$ cat src/rtl/alu_mul_sequencer_pkg.sv
// Shared constants for the shift-and-add multiplier: Hack ALU control words,
// datapath widths and the sequencer state encoding.
package alu_mul_sequencer_pkg;

  localparam int ALU_W = 16;

  // Control word order is {zx, nx, zy, ny, f, no}
  localparam logic [5:0] ALU_CTRL_ADD    = 6'b000010;
  localparam logic [5:0] ALU_CTRL_PASS_X = 6'b001100;

  typedef enum logic [2:0] {
    S_IDLE = 3'd0,
    S_ADD  = 3'd1,
    S_DBL  = 3'd2,
    S_FLAG = 3'd3,
    S_DONE = 3'd4
  } state_t;

endpackage

$ cat src/rtl/alu_mul_sequencer_alu.sv
// Combinational 16-bit Hack ALU: zx/nx/zy/ny input conditioning, f selects
// add or and, no inverts the result; zr/ng describe the final output.
module alu_mul_sequencer_alu
  import alu_mul_sequencer_pkg::*;
(
  input  logic [ALU_W-1:0] x,
  input  logic [ALU_W-1:0] y,
  input  logic [5:0]       ctrl,
  output logic [ALU_W-1:0] out,
  output logic             zr,
  output logic             ng
);

  logic [ALU_W-1:0] x_z, x_n, y_z, y_n, f_out;

  always_comb begin
    x_z   = ctrl[5] ? '0 : x;
    x_n   = ctrl[4] ? ~x_z : x_z;
    y_z   = ctrl[3] ? '0 : y;
    y_n   = ctrl[2] ? ~y_z : y_z;
    f_out = ctrl[1] ? (x_n + y_n) : (x_n & y_n);
    out   = ctrl[0] ? ~f_out : f_out;
    zr    = (out == '0);
    ng    = out[ALU_W-1];
  end

endmodule

$ cat src/rtl/alu_mul_sequencer.sv
// Multi-cycle 16x16 -> low-16 multiplier that sequences one Hack ALU through
// ADD/DBL pairs. Define MUL_EARLY_EXIT_EN to stop once the multiplier is exhausted.
module alu_mul_sequencer
  import alu_mul_sequencer_pkg::*;
#(
  parameter int WIDTH = 16
) (
  input  logic             clk,
  input  logic             reset,
  input  logic             req_valid,
  output logic             req_ready,
  input  logic [WIDTH-1:0] req_a,
  input  logic [WIDTH-1:0] req_b,
  output logic             resp_valid,
  input  logic             resp_ready,
  output logic [WIDTH-1:0] resp_prod,
  output logic             resp_zr,
  output logic             resp_ng,
  output logic             busy,
  output state_t           dbg_state
);

  localparam int CNT_W = $clog2(WIDTH);

  // Handshakes: a transfer happens on a rising edge where valid && ready.
  // Requests are taken only in IDLE; a response is held until resp_ready.
  state_t           state_q, state_d;
  logic [WIDTH-1:0] acc_q, mcand_q, mplr_q;
  logic [CNT_W-1:0] cnt_q;
  logic [WIDTH-1:0] alu_x, alu_y, alu_out;
  logic [5:0]       alu_ctrl;
  logic             alu_zr, alu_ng;

  alu_mul_sequencer_alu u_alu (
    .x    (alu_x),
    .y    (alu_y),
    .ctrl (alu_ctrl),
    .out  (alu_out),
    .zr   (alu_zr),
    .ng   (alu_ng)
  );

  always_comb begin
    state_d  = state_q;
    alu_x    = acc_q;
    alu_y    = mcand_q;
    alu_ctrl = ALU_CTRL_PASS_X;
    case (state_q)
      S_IDLE: begin
        if (req_valid) begin
`ifdef MUL_EARLY_EXIT_EN
          state_d = (req_b == '0) ? S_FLAG : S_ADD;
`else
          state_d = S_ADD;
`endif
        end
      end
      S_ADD: begin
        alu_ctrl = ALU_CTRL_ADD;
        state_d  = S_DBL;
      end
      S_DBL: begin
        alu_x    = mcand_q;
        alu_ctrl = ALU_CTRL_ADD;
        if (cnt_q == CNT_W'(WIDTH - 1)) state_d = S_FLAG;
`ifdef MUL_EARLY_EXIT_EN
        else if ((mplr_q >> 1) == '0) state_d = S_FLAG;
`endif
        else state_d = S_ADD;
      end
      S_FLAG: state_d = S_DONE;
      S_DONE: if (resp_ready) state_d = S_IDLE;
      default: state_d = S_IDLE;
    endcase
  end

  always_ff @(posedge clk) begin
    if (reset) begin
      state_q    <= S_IDLE;
      acc_q      <= '0;
      mcand_q    <= '0;
      mplr_q     <= '0;
      cnt_q      <= '0;
      resp_valid <= 1'b0;
      resp_prod  <= '0;
      resp_zr    <= 1'b0;
      resp_ng    <= 1'b0;
    end else begin
      state_q <= state_d;
      case (state_q)
        S_IDLE: begin
          if (req_valid) begin
            acc_q   <= '0;
            mcand_q <= req_a;
            mplr_q  <= req_b;
            cnt_q   <= '0;
          end
        end
        S_ADD: if (mplr_q[0]) acc_q <= alu_out;
        S_DBL: begin
          mcand_q <= alu_out;
          mplr_q  <= mplr_q >> 1;
          cnt_q   <= cnt_q + 1'b1;
        end
        S_FLAG: begin
          resp_prod  <= alu_out;
          resp_zr    <= alu_zr;
          resp_ng    <= alu_ng;
          resp_valid <= 1'b1;
        end
        S_DONE: if (resp_ready) resp_valid <= 1'b0;
        default: ;
      endcase
    end
  end

  assign req_ready = (state_q == S_IDLE);
  assign busy      = (state_q != S_IDLE);
  assign dbg_state = state_q;

endmodule

$ cat config.mk
export PLATFORM = ihp-sg13g2
export DESIGN_NAME = alu_mul_sequencer
export DESIGN_NICKNAME = d
export VERILOG_FILES = /design/src/rtl/alu_mul_sequencer_pkg.sv /design/src/rtl/alu_mul_sequencer_alu.sv /design/src/rtl/alu_mul_sequencer.sv
export SDC_FILE = /design/constraint.sdc
export NUM_CORES = 1
export LEC_CHECK = 0
export ABC_AREA = 1
export BUFFER_PORTS_ARGS = -buffer_cell sg13g2_buf_4
export CAP_MARGIN = 20
export CORE_UTILIZATION = 30
export DETAILED_ROUTE_END_ITERATION = 12
export GPL_ROUTABILITY_DRIVEN = 0
export PLACE_DENSITY = 0.54
export SYNTH_ARGS = -nofsm -noshare
export SYNTH_HDL_FRONTEND = slang
export SYNTH_SLANG_ARGS = --single-unit
$ cat constraint.sdc
create_clock -name clk -period 5.85 [get_ports clk]
set_input_delay 0.2925 -clock clk [delete_from_list [all_inputs] [get_ports clk]]
set_output_delay 0.2925 -clock clk [all_outputs]
set_load 0.02 [all_outputs]
==> run_results.csv, run 1 <==
group,metric,value,unit
clocking,cts.repair.resized,0,
run_status,status,"complete, but fails checks",
floorplanning,rows,42,
worst_hold_path,hold_depth,2,
pwr,pwr-share-comb,9.7,%
detailed_routing,drc,0,
worst_setup_path,crit_path_max_fanout,8,
pwr,power,1440,uW
worst_setup_path,cpPeakStageDelay,0.29,ns
detailed_routing,post_drt_wl_per_cell,21.1,um
grt,grt_max_degree,17,
grt,overflow,0,
clocking,clock_latency,0.29,ns
grt,grt_pass1_vias,4201,
pwr,p_leak,1.03,uW
sta,finalMaxSlewViolations,0,
floorplanning,fp.coreArea,25900,um2
yosys,synth_area,8020,um2
worst_setup_path,path_depth,29,
yosys,yosysTopAreaCell,"dfrbpq_1",
worst_hold_path,min_from,"reset",
sta,drv_fanout,1,
worst_setup_path,r2r-start,"dbg_state[1]",
worst_setup_path,cpMostUsedCell,"nand2_2",
worst_hold_path,hp-class,"in -> reg",
yosys,synthDominantCellAreaShare,44.6,%
placement,dpl-instance-area,9380,um2
detailed_routing,firstDrtPassIters,4,
pwr,sw_frac_of_total,18.9,%
detailed_routing,ant_nets,0,
worst_setup_path,critPathArrivalTime,2.90,ns
worst_setup_path,r2r_cells,29,
floorplanning,top_level_ports,60,
detailed_routing,wl,15800,um
sta,finalHoldViolCount,0,
placement,dp_hpwl,12700,um
floorplanning,die_h,198,um
worst_setup_path,crit_family,"simple AND/OR/NAND/NOR gates",
worst_setup_path,crit_required,6.03,ns
sta,period_needed,2.73,ns
cells_and_area,syn_to_final_growth,26.8,%
cells_and_area,diodes,0,
detailed_routing,drtIter0Drc,177,
cells_and_area,final_nets,781,
worst_setup_path,worstSetupPathType,"reg -> reg",
grt,grt_usage,5.66,%
pwr,pwr-share-clk,41.0,%
sta,finalSetupViolCount,0,
clocking,clock-root-buffer,"buf_8",
pwr,p_seq_share,49.3,%
yosys,syn_avg_cell_area,13.7,um2
worst_setup_path,crit_path_end_kind,"flop",
floorplanning,tap_cells,0,
floorplanning,initial_core_util,30.9,%
cells_and_area,postLayoutCellArea,10200,um2
yosys,seq_area_frac_synth,44.6,%
run_status,violations,"max-fanout violations",
flow_run,cap_violations,0,
yosys,yosysWarningCount,1,
sta,worstMarginPinSlew,0.411,ns
floorplanning,die_w,198,um
floorplanning,die-area,39400,um2
worst_setup_path,critical_path.startpoint_type,"flop",
clocking,clock_sinks,73,
sta,rsz0062_at_grt,"no",
placement,io_buffers,59,
worst_setup_path,crit_buf_inv,2,
sta,fin_setup_tns,0,ns
pwr,worst_ir_drop_vdd,5770,uV
sta,hold_ws,0.144,ns
sta,slew_headroom,83.6,%
sta,max_freq,367,MHz
detailed_routing,routed_via_density,5.33,
clocking,clk_path_buf_depth,2,
sta,fin_skew,0.00596,ns
grt,grt_pass1_wl,25900,um
yosys,synthCells,586,
grt,antenna_found_initial,0,
yosys,ys_ff_latch,73,
clocking,cts_tree,"built",
sta,fin_crit_sh,46.6,%
clocking,cts-buffers-inserted,17,
yosys,synth_area_leaders,"dfrbpq_1, a21oi_1, o21ai_1",
clocking,hold_buffers,0,
cells_and_area,post_route_cells_drive_above_1_share,17.1,%
pwr,power.density,142,nW/um2
clocking,cts.htree.levels,4,
clocking,path_clk_slew,0.03,ns
pwr,intPower,1170,uW
pwr,p_sw,272,uW
yosys,yosysUniqueCellTypes,29,
clocking,post-cts-setup-buffers,0,
worst_setup_path,crit_start,"dbg_state[1]",
detailed_routing,vias,3997,
worst_setup_path,crit_slowest_cell,"nand3_1",
==> kinds of logic after synthesis <==
family | Yosys count | share of synthesized area (%)
compound gates | 198 | 22.9
xor+xnor | 10 | 1.81
buf+inv | 106 | 9.35
flops | 73 | 44.6
other cells | 1 | 0.0905
simple gates | 198 | 21.3
==> power by group through the flow <==
stage / Sequential (uW) / Combinational [uW] / Clock (uW)
6_report: 712 / 140 / 591
5_1_grt: 714 / 157 / 626
4_1_cts: 712 / 140 / 603
3_5_place_dp: 718 / 139 / 0
3_3_place_gp: 718 / 137 / 0
2_1_floorplan: 715 / 101 / 0
==> cell type report <==
type                            count  area [um2]
Clock buffer                       17         749
Inverter                           70         408
Timing Repair Buffer              104        1180
Clock inverter                      7        38.1
Tie cell                           73         530
Fill cell                        1689       15700
Multi-Input combinational cell    406        3680
Sequential cell                    73        3580
==> metrics by stage <==
stage | util (%) | setup slack [ns] | cells
2_1_floorplan | - | 3.69 | 658
6_report | 39.2 | 3.12 | 750
3_5_place_dp | 36.2 | 3.15 | 726
4_1_cts | 39.2 | 3.12 | 750
3_3_place_gp | 36.2 | 3.28 | 726
5_1_grt | 39.2 | 2.86 | 750
==> cells in the mapped netlist <==
cell      instances
nor3_1            7
dfrbpq_1         73
tiehi             1
a21oi_2           4
buf_8             2
xnor2_1           5
inv_8             2
nand2b_1          8
nand2_1          46
nor2_2            7
a21oi_1         122
a22oi_1           3
buf_4             1
a21o_1            1
nand2b_2          3
nand2_2          33
and2_1            1
nor2b_1          17
buf_2             1
nand3_1          17
nor2b_2           2
buf_1            31
buf_16            1
inv_2             1
inv_1            67
o21ai_1          67
a221oi_1          1
nor2_1           57
xor2_1            5
==> worst reg2reg max path, delay by kind of cell, from the launching register on <==
kind / cells / stage delay [ns]
AO/OA/AOI/OAI: 2 / 0.24
buffers and inverters: 2 / 0.28
AND/OR/NAND/NOR: 24 / 1.71
flip-flops: 1 / 0.27
XOR/XNOR: 1 / 0.11
==> worst paths after layout <==
path / end / slack, ns
worst max-delay path: resp_zr / 3.12
worst min-delay path: resp_prod[15] / 0.14
worst max register to register: resp_zr / 3.12
worst min register to register: acc_q[7] / 0.30
==> flip-flops by register name, summed over array words and instances (netlist names) <==
register and cells:
acc_q 16, alu_y 16, mplr_q 16, resp_prod 16, cnt_q 4, dbg_state 3, resp_valid 1, resp_zr 1
==> per-layer routing <==
layer / wire [um] / part of all wire, % / up-vias / GRT usage (%)
Metal4: 178 / 1.1 / 0 / 0
Metal5: 0 / 0 / - / 0
Metal3: 7710 / 49 / 32 / 9.91
Metal1: - / - / 2221 / -
Metal2: 7960 / 50 / 1744 / 13.0
==> cell usage in the layout (no fill, tap or decap) <==
cell	n
buf_4	59
tiehi	73
nand2b_1	8
a21oi_1	122
xnor2_1	5
a22oi_1	3
nand2_1	46
buf_16	16
inv_1	74
a21o_1	1
nor2b_1	17
inv_2	1
o21ai_1	67
a21oi_2	4
dfrbpq_1	73
nor2_2	7
nor2_1	57
nand2_2	33
nand3_1	17
inv_8	2
a221oi_1	1
nor3_1	7
buf_8	1
buf_1	45
xor2_1	5
nor2b_2	2
and2_1	1
nand2b_2	3
No activity file was read; power rests on OpenSTA's default activity.
==> inputs of run 2 (changes only) <==
Settings changed: PLACE_DENSITY 0.54 to 0.56.
Clock period 5.85 ns to 2.39 ns, I/O delays scaled along.
==> run_results.csv, run 2 (same netlist as run 1, synthesis figures left out) <==
group,metric,value,unit
run_status,status,"complete, but fails checks",
run_status,violations,"max-fanout violations",
floorplanning,top_level_ports,60,
clocking,clock_sinks,73,
cells_and_area,mostFrequentLayoutCells,"a21oi_1, inv_1, tiehi",
pwr,p_leak,1.02,uW
detailed_routing,drc,0,
pwr,power.density,341,nW/um2
sta,fin_skew,0.00542,ns
flow_run,cap_violations,0,
worst_setup_path,worstSetupPathType,"reg -> reg",
worst_setup_path,crit_slowest_cell,"dfrbpq_2",
placement,place_ws,0.0575,ns
cells_and_area,multi_input_area,3720,um2
floorplanning,tap_cells,0,
floorplanning,die_w,198,um
cells_and_area,fillers,1673,
pwr,intPower,2870,uW
detailed_routing,post_drt_wl_per_cell,20.9,um
worst_setup_path,crit_required,2.57,ns
cells_and_area,post_route_cells_drive_above_1_share,18.7,%
floorplanning,rows,42,
cells_and_area,seqCellArea,3580,um2
detailed_routing,ant_nets,0,
cells_and_area,syn_to_final_growth,29.7,%
sta,finalMaxSlewViolations,0,
sta,finalSetupViolCount,0,
grt,antenna_found_initial,0,
worst_setup_path,critPathArrivalTime,2.48,ns
sta,drv_fanout,1,
sta,slew_headroom,83.8,%
detailed_routing,routed_via_density,5.41,
detailed_routing,route.metal3.wl,7970,um
clocking,cts-buffers-inserted,17,
floorplanning,initial_core_util,30.9,%
sta,worstMarginPinSlew,0.406,ns
pwr,sw_frac_of_total,18.9,%
floorplanning,fp.coreArea,25900,um2
placement,io_buffers,59,
grt,grt_pass1_wl,25700,um
pwr,p_seq_share,49.2,%
cells_and_area,final_common_cell,"a21oi_1",
detailed_routing,firstDrtPassIters,4,
pwr,p_sw,669,uW
pwr,pwr-share-clk,40.6,%
sta,finalHoldViolCount,0,
pwr,worst_ir_drop_vdd,5020,uV
sta,max_freq,435,MHz
grt,gr-usage-metal3,10.1,%
grt,grtUsagemetal4,0,%
placement,dp_hpwl,12700,um
sta,hold_ws,0.0273,ns
worst_setup_path,crit_path_end_kind,"flop",
cells_and_area,diodes,0,
detailed_routing,drtIter0Drc,184,
detailed_routing,metal4_length,253,um
clocking,clk_path_buf_depth,2,
grt,grt_usage,5.64,%
cells_and_area,final_nets,803,
grt,grt_max_degree,17,
pwr,pwr-share-comb,10.2,%
floorplanning,die-area,39400,um2
grt,use_metal2,12.7,%
worst_setup_path,crit_path_max_fanout,5,
sta,rsz0062_at_grt,"yes",
grt,overflow,0,
worst_hold_path,hp-class,"in -> reg",
clocking,path_clk_slew,0.03,ns
clocking,clock_latency,0.29,ns
clocking,cts_tree,"built",
detailed_routing,vias,4179,
floorplanning,die_h,198,um
grt,grt_pass1_vias,4276,
sta,period_needed,2.30,ns
sta,fin_ws,0.0906,ns
worst_setup_path,cpPeakStageDelay,0.23,ns
clocking,clock-root-buffer,"buf_8",
clocking,cts.htree.levels,4,
grt,gr-max-usage-layer,"Metal2",
worst_setup_path,cpMostUsedCell,"nand2_2",
detailed_routing,wl,16100,um
sta,fin_crit_sh,96.2,%
worst_setup_path,critical_path.startpoint_type,"flop",
detailed_routing,metal2_length,7930,um
==> run 2: changes by cell type in the layout (fill, tap and decap cells not counted), sizes merged <==
cell,delta
buf,+20
dlygate4sd3,+2
==> run 2: power by group through the flow <==
stage | Sequential, uW | Clock, uW | Combinational, uW
final | 1740 | 1440 | 362
after global routing | 1750 | 1530 | 405
after CTS | 1740 | 1470 | 343
after detailed placement | 1760 | 0 | 340
after global placement | 1760 | 0 | 336
after floorplan | 1750 | 0 | 248
==> run 2: layer usage <==
layer   share of wire, %  up-vias
Metal5                 0        -
Metal4               1.6        0
Metal3                49       54
Metal2                49     1867
Metal1                 -     2258
==> run 2: area by class of cell <==
type / instances / area share (%)
multi-input combinational: 406 / 35.8
tie: 73 / 5.10
sequential: 73 / 34.5
clock buffer: 17 / 7.21
timing repair buffer: 126 / 13.1
clock inverter: 7 / 0.366
inverter: 70 / 3.93
==> run 2: worst paths after layout <==
kind | from | endpoint | slack [ns] | cells after the start
max reg2reg | dbg_state[1] | resp_zr | 0.09 | 29
max | dbg_state[1] | resp_zr | 0.09 | 29
min reg2reg | cnt_q[2] | cnt_q[2] | 0.29 | 2
min | req_b[15] | mplr_q[15] | 0.03 | 3
==> run 2: stage by stage <==
stage	cell area [um2]	instances	power, uW	TNS, ns	utilization [%]
4_1_cts	10200	755	3560	0	39.4
6_report	10400	772	3540	0	40.1
5_1_grt	10400	772	3680	-0.138	40.1
2_1_floorplan	8540	658	2000	0	-
3_3_place_gp	9410	730	2090	0	36.3
3_5_place_dp	9410	730	2100	0	36.3
==> run 2: repair_timing <==
| item | CTS | global route |
|---|---|---|
| resized for setup | 0 | 15 |
| setup endpoints to repair | 0 | 3 |
| setup buffers | 0 | 16 |
| hold buffers | 1 | 1 |
| endpoints found under the hold margin | 3 | 1 |
==> run 2: critical path, delay by kind of cell (launching register included) <==
family,cells,cell delay [ns]
xor+xnor,1,0.14
compound gates,2,0.17
flops,1,0.23
simple gates,23,1.48
buf+inv,3,0.18
